[config.mk]
export PLATFORM = asap7
export DESIGN_NAME = led_cmd_framer
export DESIGN_NICKNAME = d
export VERILOG_FILES = /design/src/rtl/led_cmd_framer_pkg.sv /design/src/rtl/frame_timer.sv /design/src/rtl/led_cmd_framer.sv
export SDC_FILE = /design/constraint.sdc
export NUM_CORES = 1
export LEC_CHECK = 0
export BUFFER_PORTS_ARGS = -buffer_cell BUFx2_ASAP7_75t_R
export CAP_MARGIN = 10
export CORE_UTILIZATION = 31
export CORNER = BC
export CTS_BUF_LIST = BUFx16f_ASAP7_75t_R
export DETAILED_ROUTE_END_ITERATION = 16
export GPL_ROUTABILITY_DRIVEN = 0
export PLACE_DENSITY_LB_ADDON = 0.1
export SLEW_MARGIN = 20
export SYNTH_ARGS = -nofsm -noshare
export SYNTH_HDL_FRONTEND = slang
export SYNTH_HIERARCHICAL = 1
export SYNTH_MINIMUM_KEEP_SIZE = 0
export SYNTH_SLANG_ARGS = --single-unit
[constraint.sdc]
# times in ps, capacitances in fF
create_clock -name clk -period 440 [get_ports clk]
set_input_delay 110 -clock clk [delete_from_list [all_inputs] [get_ports clk]]
set_output_delay 110 -clock clk [all_outputs]
set_load 2 [all_outputs]
[src/rtl/led_cmd_framer_pkg.sv]
// Shared command-interface definitions for led_cmd_framer and led_mgr:
// command field layout, frame marker bits, opcodes and framer FSM states.
package led_cmd_framer_pkg;

  localparam int CMD_W    = 12;
  localparam int ADDR_MSB = 11;
  localparam int ADDR_LSB = 7;
  localparam int OP_MSB   = 6;
  localparam int OP_LSB   = 4;
  localparam int ARG_MSB  = 3;
  localparam int ARG_LSB  = 0;

  // Bit 7 distinguishes head (1) from tail (0); bit 6 must always be 0.
  localparam int HEAD_BIT = 7;
  localparam int RSVD_BIT = 6;

  localparam logic [2:0] CMD_SET = 3'd0;
  localparam logic [2:0] CMD_RST = 3'd1;
  localparam logic [2:0] CMD_ON  = 3'd2;
  localparam logic [2:0] CMD_OFF = 3'd3;
  localparam logic [2:0] CMD_TGL = 3'd4;
  localparam logic [2:0] CMD_SHL = 3'd5;
  localparam logic [2:0] CMD_SHR = 3'd6;

  typedef enum logic {
    IDLE      = 1'b0,
    WAIT_TAIL = 1'b1
  } state_t;

endpackage

[src/rtl/frame_timer.sv]
// Clearable, enabled idle-cycle counter; expired is high once TIMEOUT_CYCLES
// enabled cycles have been counted since the last clear.
module frame_timer #(
  parameter int TIMEOUT_CYCLES = 50000
) (
  input  logic clk,
  input  logic rst,
  input  logic clr,
  input  logic en,
  output logic expired
);

  localparam int W = $clog2(TIMEOUT_CYCLES);
  localparam logic [W-1:0] LAST = W'(TIMEOUT_CYCLES - 1);

  logic [W-1:0] count;

  // Expiry is combinational so a byte in the same cycle can override it.
  assign expired = (count == LAST);

  always_ff @(posedge clk or posedge rst) begin
    if (rst) begin
      count <= '0;
    end else if (clr) begin
      count <= '0;
    end else if (en && !expired) begin
      count <= count + 1'b1;
    end
  end

endmodule

[src/rtl/led_cmd_framer.sv]
// Frames head/tail byte pairs from a byte stream into 12-bit led_mgr commands,
// dropping malformed or stalled frames and counting errors (saturating).
module led_cmd_framer
  import led_cmd_framer_pkg::*;
#(
  parameter int TIMEOUT_CYCLES = 50000
) (
  input  logic             clk,
  input  logic             rst,
  input  logic [7:0]       rx_data,
  input  logic             rx_valid,
  output logic [CMD_W-1:0] cmd_buf,
  output logic             new_cmd,
  output logic             frame_err,
  output logic [7:0]       err_count,
  output state_t           fsm_state
);

  state_t           state, state_next;
  logic [5:0]       staged, staged_next;
  logic [CMD_W-1:0] cmd_next;
  logic             new_cmd_next;
  logic             err_next;
  logic             timer_clr, timer_en, timer_expired;
  logic             is_rsvd, is_head;

  assign is_rsvd   = rx_data[RSVD_BIT];
  assign is_head   = rx_data[HEAD_BIT];
  assign fsm_state = state;

  frame_timer #(
    .TIMEOUT_CYCLES(TIMEOUT_CYCLES)
  ) u_timer (
    .clk    (clk),
    .rst    (rst),
    .clr    (timer_clr),
    .en     (timer_en),
    .expired(timer_expired)
  );

  always_comb begin
    state_next   = state;
    staged_next  = staged;
    cmd_next     = cmd_buf;
    new_cmd_next = 1'b0;
    err_next     = 1'b0;
    timer_clr    = 1'b0;
    timer_en     = 1'b0;
    case (state)
      IDLE: begin
        timer_clr = 1'b1;
        if (rx_valid) begin
          if (!is_rsvd && is_head) begin
            staged_next = rx_data[5:0];
            state_next  = WAIT_TAIL;
          end else begin
            err_next = 1'b1;
          end
        end
      end
      WAIT_TAIL: begin
        // A byte always takes precedence over a coincident timer expiry.
        if (rx_valid) begin
          timer_clr = 1'b1;
          if (is_rsvd) begin
            err_next   = 1'b1;
            state_next = IDLE;
          end else if (is_head) begin
            err_next    = 1'b1;
            staged_next = rx_data[5:0];
          end else begin
            cmd_next     = {staged, rx_data[5:0]};
            new_cmd_next = 1'b1;
            state_next   = IDLE;
          end
        end else if (timer_expired) begin
          err_next   = 1'b1;
          state_next = IDLE;
        end else begin
          timer_en = 1'b1;
        end
      end
      default: state_next = IDLE;
    endcase
  end

  always_ff @(posedge clk or posedge rst) begin
    if (rst) begin
      state     <= IDLE;
      staged    <= '0;
      cmd_buf   <= '0;
      new_cmd   <= 1'b0;
      frame_err <= 1'b0;
      err_count <= '0;
    end else begin
      state     <= state_next;
      staged    <= staged_next;
      cmd_buf   <= cmd_next;
      new_cmd   <= new_cmd_next;
      frame_err <= err_next;
      if (err_next && (err_count != 8'hFF)) begin
        err_count <= err_count + 8'd1;
      end
    end
  end

endmodule

; Word level (Yosys, flattened, before mapping)
; Index checks and enable logic that the tools add are counted.
[op_classes]
n_addsub = 2
eq_ne = 7
n_mux = 29
n_bitwise = 3
reduce_logical = 8
[ops]
columns = cell, count
row1 = $mux 16, 2
row2 = $mux 6, 5
row3 = $mux 1, 18
row4 = $add 16x1->16 const B, 1
row5 = $eq 16x16->1 const B, 1
row6 = $pmux 6 s2, 1
row7 = $ne 2x2->1 const B, 5
row8 = $add 8x1->8 const B, 1
row9 = $ne 8x8->1 const B, 1
row10 = $pmux 1 s2, 3
row11 = $reduce_and 5->1, 1
row12 = $reduce_and 4->1, 1
row13 = $logic_and 1x1->1, 3
row14 = $not 1->1, 3
row15 = $logic_not 1->1, 2
row16 = $reduce_bool 2->1, 1
[totals]
regBits = 45
in_bits = 11
out_inout_bits = 23
word_cells = 56

; Longest topological paths before layout
; Gate-level depths: netlist (run 1).
[logic_depth]
word_depth = 7
mapped_depth = 12
depth_no_buf = 10

; Hierarchy
; Netlist (run 1), hierarchy kept.
[modules_own_cells]
columns = mod, n_inst, cells_per_inst, area_each_um2, seq_area_each_um2
row1 = led_cmd_framer, 1, 127, 19.275, 10.993
row2 = frame_timer, 1, 87, 12.524, 6.065

; Least setup slack after synthesis (run 1)
; OpenSTA, ideal clock, no wires.
[synth_timing]
path_kind = input to register
startpoint = input rx_valid
endpoint = register u_timer.count[9]
setup_time_ps = 14.6
arrival_ps = 293.0
required_time_ps = 425.4
path_slack_ps = 132.5
stages = 9
n_path_buf = 2
path_cell_list = OR2x2 BUFx2 NOR2x1 INVx1 OR4x1 BUFx3 OR4x1 XOR2x2 AND2x4
[synth_via]
word_cells_on_any_way = 7
classes_between = mux (5) / reduce/logical (2)
[synth_rtl]
columns = item, line_no
row1 = start: declaration, led_cmd_framer.sv:11  ; input logic rx_valid,
row2 = $mux 1 *, led_cmd_framer.sv:63  ; if (rx_valid) begin
row3 = $pmux 1 s2 *, led_cmd_framer.sv:49  ; case (state)
row4 = net timer_clr, led_cmd_framer.sv:24  ; logic timer_clr, timer_en, timer_expired;
row5 = $mux 16 or $reduce_bool 2->1 (tied branches), --
row6 = end signal: assignment, frame_timer.sv:27  ; count <= count + 1'b1;
row7 = end: declaration, frame_timer.sv:16  ; logic [W-1:0] count;
; The timed path passes the listed nets; every way through them passes the cells marked *.
; A chain may end at the register's enable or synchronous reset.

; Worst setup path after layout (run 1)
[layout_timing]
startpoint = register u_timer.count[7]
endpoint = register u_timer.count[13]
[layout_via]
elab_chain_cells = 6
word_cells_on_any_way = 10
classes_between = add/sub (1) / eq/ne (1) / mux (5) / reduce/logical (3)
[layout_rtl]
columns = item, line_no
row1 = $eq 16x16->1, frame_timer.sv:19  ; assign expired = (count == LAST);
row2 = net timer_expired, led_cmd_framer.sv:24
row3 = $mux 1, led_cmd_framer.sv:76  ; end else if (timer_expired) begin
row4 = $mux 1, led_cmd_framer.sv:63
row5 = $mux 1, led_cmd_framer.sv:49
row6 = net timer_en, led_cmd_framer.sv:24
row7 = $logic_and 1x1->1, frame_timer.sv:26  ; end else if (en && !expired) begin
row8 = $reduce_bool 2->1 (no source line), --
; The timed path passes the listed nets, and every way through them passes these cells. The select of a mux whose other input is x is not followed.

==> run_results.csv, run 1 <==
group,metric,value,unit
timing,setup_viol,0,
final_layout,drive_gt1_share,29.9,%
logic_synthesis,synth_cells,214,
cts,clk_pin_slew,9,ps
timing,worstMarginPinSlew,180,ps
logic_synthesis,syn_area,31.8,µm²
critical_path,slowest_stage,"DFFASRHQNx1",
logic_synthesis,ys_warn_count,33,
route,wl_m4,34,µm
critical_path,slowest_delay,49,ps
timing,period_share,72.0,%
cts,h-tree-depth,2,
cts,clock_path_buffers,2,
final_layout,syn_to_final_growth,24.1,%
placement,place.detailed.hpwl,396,µm
cts,cts_tree,"built",
route,drc,0,
cts,cts-root-buf,"BUFx16f",
status,status,"finished clean",
logic_synthesis,ys_ff_latch,45,
floorplan,fp.dieArea,147,µm²
final_layout,fillers,526,
cts,cts.sinks,45,
worst_hold_path,min_from,"err_count[7]",
critical_path,critPathTopFamily,"simple AND/OR/NAND/NOR gates",
floorplan,start_util,31.5,%
floorplan,dieWidth,12.1,µm
route,wl,536,µm
placement,io_buffers,33,
route,viasPerCell,5.46,
critical_path,path_cells,"INVx1, OR4x1, OR4x1, INVx1, NOR2x1, INVx1, OR4x1, OR4x1, XOR2x2, AND2x4",
final_layout,antenna_cells,0,
logic_synthesis,synthFlopType,"DFFASRHQNx1",
timing,finClkSkew,1.76,ps
grt,overflow,0,
timing,layout_setup_ws,123,ps
critical_path,critical_path_class,"flop to flop",
timing,slew_violations,0,
timing,relSlewSlack,43.7,%
worst_hold_path,worstHoldEndpoint,"err_count[7]",
floorplan,fp-row-count,37,
job,drv_cap,0,
timing,grt_setup_unrepaired,"no",
final_layout,nets,301,
route,vias,1992,
placement,post-place-ws,114,ps
critical_path,r2r.worst_path.cells,10,
logic_synthesis,synth_cell_types,28,
timing,min_period,317,ps
logic_synthesis,synthArstFlopShare,100,%
critical_path,cp_common_cell,"OR4x1",
floorplan,io_pins,34,
route,initialDrtViolationCount,39,
timing,worst_hold_slack,39.8,ps
critical_path,crit_start,"u_timer/count[7]",
final_layout,mostFrequentLayoutCells,"DFFASRHQNx1, TIEHIx1, INVx1, BUFx2, OA21x2",
critical_path,worst_setup_path_start_kind,"flop",
pwr,power,0.474,mW
cts,cts_hold_buf,0,
floorplan,dieHeight,12.1,µm
floorplan,coreArea,101,µm²
pwr,p_per_area,12000,nW/µm²
route,wl_m2,230,µm
critical_path,regToRegSetupSlack,123,ps
pwr,ir_drop,3.74,mV
cts,clk_latency,32,ps
cts,cts_setup_buffers,0,
critical_path,cp_max_fo,8,
critical_path,reg2reg_to,"u_timer/count[13]",
pwr,power.leakage,18.3,nW
timing,fin_tns_setup,0,ps
cts,numCtsBuffers,5,
critical_path,required,457,ps
worst_hold_path,min_path_type,"flop to flop",
critical_path,cp.arrival,334,ps
route,wl_per_cell,1.47,µm
grt,track_usage,4.68,%
route,first_pass_iters,3,
critical_path,timing.rr.start,"u_timer/count[7]",
grt,grt_pass1_wl,906,µm
logic_synthesis,ys_seq_area_share,53.6,%
worst_hold_path,holdPathStages,1,
critical_path,cp-end-kind,"flop",
critical_path,cp.buffers_inverters,3,
cts,cts_resized,0,
timing,hold_viol,0,
route,route.m3.wl,245,µm
grt,grt_pass1_vias,1946,
route,ant_nets,0,
logic_synthesis,syn_avg_cell_area,0.149,µm²
grt,grt_max_degree,30,
final_layout,postLayoutCoreUtil,39.1,%
timing,fmax,3160,MHz
## routing by layer
metal	share of wire (%)	GRT usage (%)	up-vias
M7	0	0	-
M6	0	0	0
M5	4.9	2.11	0
M4	6.3	1.56	26
M3	46	8.69	77
M2	43	10.8	1099
M1	-	-	790
## state kept, by name, indices dropped and copies added (netlist names)
name,flops
u_timer/count,16
cmd_buf,12
err_count,8
staged,6
frame_err,1
fsm_state,1
new_cmd,1
## synth_stat cells, types with 4 or more instances
cell	count	area [µm²]
AND3x1	11	0.962
NOR2x1	6	0.525
OAI21x1	6	0.700
OR3x1	7	0.612
NAND2x1	17	1.49
AO21x1	6	0.525
AND2x2	4	0.350
BUFx2	4	0.292
INVx1	39	1.71
OR2x2	8	0.700
OR4x1	11	1.12
OA21x2	19	1.94
DFFASRHQNx1	45	17.1
## per-stage QoR
| stage | area [µm²] | cells |
|---|---|---|
| detailed placement | 37.7 | 357 |
| floorplan | 33.7 | 257 |
| CTS | 39.5 | 365 |
| global route | 39.5 | 365 |
| global placement | 37.7 | 357 |
| finish | 39.5 | 365 |
## kinds of logic (layout without fill, tap and decap cells)
family	after synthesis	after routing	synth area share, %
AND/OR/NAND/NOR	74	74	22.4
buffers and inverters	49	83	7.75
flip-flops	45	45	53.6
AO/OA/AOI/OAI	36	36	11.8
XOR/XNOR	8	8	4.17
other	2	45	0.275
## where the power goes
group	leakage, nW	switching (mW)	internal [mW]	total (mW)
Sequential	5.09	0.0214	0.163	0.184
Combinational	11.5	0.0616	0.0623	0.124
Clock	1.71	0.0600	0.105	0.165
## cell type report
| type | instances | area (µm²) | area share, % |
|---|---|---|---|
| Inverter | 42 | 1.91 | 4.84 |
| Timing Repair Buffer | 33 | 2.41 | 6.10 |
| Tie cell | 45 | 1.97 | 4.99 |
| Clock inverter | 3 | 0.160 | 0.407 |
| Tap cell | 74 | 2.16 | 5.47 |
| Clock buffer | 5 | 1.60 | 4.07 |
| Multi-Input combinational cell | 118 | 12.2 | 30.9 |
| Sequential cell | 45 | 17.1 | 43.2 |
## worst max path at each step
stage                                    to  depth (start not counted)
after global placement    u_timer/count[13]                          8
after floorplan            u_timer/count[9]                          9
after CTS                  u_timer/count[9]                          9
after detailed placement  u_timer/count[13]                          8
after global routing      u_timer/count[13]                         10
final                     u_timer/count[13]                         10
(Power assumes the default switching activity.)
==> run 2: changes to the inputs <==
--- a/config.mk
+++ b/config.mk
@@ -5,6 +5,7 @@
 export SDC_FILE = /design/constraint.sdc
 export NUM_CORES = 1
 export LEC_CHECK = 0
+export ABC_AREA = 1
 export BUFFER_PORTS_ARGS = -buffer_cell BUFx2_ASAP7_75t_R
 export CAP_MARGIN = 10
 export CORE_UTILIZATION = 31
==> constraint.sdc (replaced) <==
# times in ps, capacitances in fF
create_clock -name clk -period 260 [get_ports clk]
set_input_delay 65 -clock clk [delete_from_list [all_inputs] [get_ports clk]]
set_output_delay 65 -clock clk [all_outputs]
set_load 2 [all_outputs]
==> run 2 against run 1 <==
  * Power is 77% higher
  * Die area is 24% higher
  * Clock skew is 0.99 ps higher
  * First-iteration DRC count is 28% lower
  * Final cell count is 27% higher
  * Sequential cell count stayed put
  * Setup slack worse by 110 ps
  * Sequential power is 58% higher
  * Sequential share of layout area is 8.7 points lower
  * Critical path type unchanged
  * Critical endpoint is now u_timer/count[15]
  * Largest power group is now the clock network
==> run_results.csv, run 2 <==
group,metric,value,unit
status,status,"finished clean",
floorplan,io_pins,34,
route,ant_nets,0,
logic_synthesis,synthArstFlopShare,100,%
cts,clk_latency,33,ps
route,wl,719,µm
logic_synthesis,synthFlopType,"DFFASRHQNx1",
critical_path,slowest_delay,48,ps
grt,grt_max_degree,26,
route,drc,0,
logic_synthesis,ys_seq_area_share,41.7,%
critical_path,path_cells,"NOR2x2, NAND2x2, INVx2, AND2x2, AND2x2, NOR2x1, OAI21x1, NAND2x1, INVx3, OAI21x1",
final_layout,top_regs,"u_timer/count: 16 flops, cmd_buf: 12 flops, err_count: 8 flops",
pwr,p_int,0.554,mW
cts,cts_resized,0,
critical_path,crit_start,"u_timer/count[0]",
logic_synthesis,syn_area,40.9,µm²
timing,worstMarginPinSlew,105,ps
logic_synthesis,synthTopCellsByArea,"DFFASRHQNx1, NOR2x1, NAND2x1",
final_layout,largest_register,"u_timer/count",
final_layout,antenna_cells,0,
timing,fmax,4020,MHz
critical_path,reg2reg_to,"u_timer/count[15]",
timing,grt_setup_unrepaired,"no",
final_layout,final_common_cell,"NOR2x1",
floorplan,fp-row-count,42,
pwr,power.share.clock,36.5,%
pwr,p_seq_share,34.6,%
grt,grt_pass1_vias,2454,
cts,h-tree-depth,2,
route,viasPerCell,5.55,
worst_hold_path,min_from,"err_count[7]",
logic_synthesis,post-synth-top-count-cell,"NOR2x1",
timing,relSlewSlack,67.2,%
pwr,p_sw,0.285,mW
timing,min_period,249,ps
timing,slew_violations,0,
final_layout,largest_reg_flops,16,
final_layout,multi_input_area,20.1,µm²
final_layout,drive_gt1_share,24.1,%
timing,period_share,95.8,%
cts,numCtsBuffers,5,
logic_synthesis,synth_cells,296,
route,first_pass_iters,3,
placement,place.detailed.hpwl,545,µm
route,wl_per_cell,1.55,µm
critical_path,r2r.worst_path.cells,10,
route,initialDrtViolationCount,28,
cts,cts_tree,"built",
pwr,p_per_area,17000,nW/µm²
pwr,switching_share,34.0,%
logic_synthesis,synth_common_cells,"NOR2x1, DFFASRHQNx1, NAND2x1",
pwr,ir_drop,5.64,mV
critical_path,cp.arrival,267,ps
placement,io_buffers,33,
timing,setup_viol,0,
floorplan,fp.dieArea,182,µm²
timing,finClkSkew,2.74,ps
critical_path,timing.rr.start,"u_timer/count[0]",
pwr,pwr-share-comb,28.9,%
critical_path,regToRegSetupSlack,11,ps
logic_synthesis,ys_ff_latch,45,
floorplan,dieWidth,13.5,µm
logic_synthesis,synth_cell_types,30,
cts,clk_pin_slew,11,ps
cts,clock_path_buffers,2,
critical_path,worst_setup_path_start_kind,"flop",
critical_path,critical_path_class,"flop to flop",
final_layout,nets,391,
grt,track_usage,5.24,%
critical_path,required,278,ps
critical_path,slowest_stage,"DFFASRHQNx1",
final_layout,syn_to_final_growth,20.8,%
timing,hold_viol,0,
pwr,power.leakage,23.8,nW
cts,cts-root-buf,"BUFx16f",
final_layout,mostFrequentLayoutCells,"NOR2x1, DFFASRHQNx1, TIEHIx1, NAND2x1, INVx1",
timing,fin_tns_setup,0,ps
critical_path,cp-end-kind,"flop",
logic_synthesis,synth_top_area_cell,"DFFASRHQNx1",
cts,cts_setup_buffers,0,
critical_path,cp_max_fo,7,
worst_hold_path,holdPathStages,1,
logic_synthesis,netlist.area_leader.share,41.7,%
cts,cts.sinks,45,
logic_synthesis,syn_avg_cell_area,0.138,µm²
worst_hold_path,min_path_type,"flop to flop",
final_layout,fillers,670,
logic_synthesis,ys_warn_count,33,
floorplan,start_util,31.5,%
placement,post-place-ws,13.5,ps
floorplan,coreArea,130,µm²
route,vias,2580,
grt,overflow,0,
worst_hold_path,worstHoldEndpoint,"err_count[7]",
cts,cts_hold_buf,0,
final_layout,seq_area,17.1,µm²
floorplan,dieHeight,13.5,µm
timing,layout_setup_ws,11.0,ps
job,drv_cap,0,
grt,grt_pass1_wl,1190,µm
-- run 2: cell types whose count changed in the layout (fill, tap and decap cells not counted), moves of 7 or more --
cell,change
OR2x2,-7
NOR2x1,+42
OA21x2,-7
NAND3x1,+8
OR3x1,-7
OR4x1,-11
BUFx3,+10
NAND2x1,+27
OAI21x1,+24
-- run 2: logic make-up (layout without fill, tap and decap cells) --
kind of cell | count (synthesis) | count (layout) | share of synthesized area [%]
AO/OA/AOI/OAI | 65 | 65 | 17.3
AND/OR/NAND/NOR | 119 | 119 | 28.2
other | 2 | 45 | 0.214
XOR/XNOR | 9 | 9 | 3.57
buffers and inverters | 56 | 98 | 8.95
flip-flops | 45 | 45 | 41.7
-- run 2: power by group through the flow --
stage                     combinational (mW)  sequential (mW)  clock [mW]
final                                  0.242            0.290       0.306
after global routing                   0.256            0.294       0.320
after CTS                              0.245            0.291       0.312
after detailed placement               0.244            0.295           0
after global placement                 0.244            0.294           0
after floorplan                        0.188            0.292           0
-- run 2: stage by stage --
stage / std cells / hold WS (ps) / total power [mW] / util, % / instance area [µm²]
CTS: 465 / 42.5 / 0.848 / 38.0 / 49.4
finish: 465 / 41.9 / 0.839 / 38.0 / 49.4
detailed placement: 457 / 42.2 / 0.539 / 36.4 / 47.2
floorplan: 339 / 39.6 / 0.480 / - / 42.7
global route: 465 / 44.1 / 0.870 / 38.0 / 49.4
global placement: 457 / 41.2 / 0.538 / 36.4 / 47.2
-- run 2: critical path: cells and delay by family (launching register included) --
family                 cells  cell delay [ps]
AOI/OAI and AO/OA          2               40
buffers and inverters      2               22
DFF                        1               48
and+or+nand+nor            6              119
-- run 2: worst max-delay path by stage --
stage | cells past startpoint | slack, ps | to
after detailed placement | 10 | 13 | u_timer/count[11]
after global placement | 10 | 20 | u_timer/count[15]
after global routing | 10 | 0.7 | u_timer/count[15]
after floorplan | 10 | 38 | u_timer/count[10]
after CTS | 10 | 11 | u_timer/count[15]
final | 10 | 11 | u_timer/count[15]
-- run 2: layer usage --
metal	routed length [µm]	up-vias	GRT usage (%)
M7	0	-	0
M6	0	0	0
M4	42	25	1.72
M3	333	84	9.76
M5	21	0	1.80
M2	322	1438	12.5
M1	-	1033	-
-- run 2: cell type report --
type	count	share of cell area (%)
Clock inverter	3	1.03
Tap cell	84	4.96
Inverter	45	4.31
Sequential cell	45	34.6
Tie cell	45	3.99
Clock buffer	5	3.25
Timing Repair Buffer	45	7.24
Multi-Input combinational cell	193	40.6
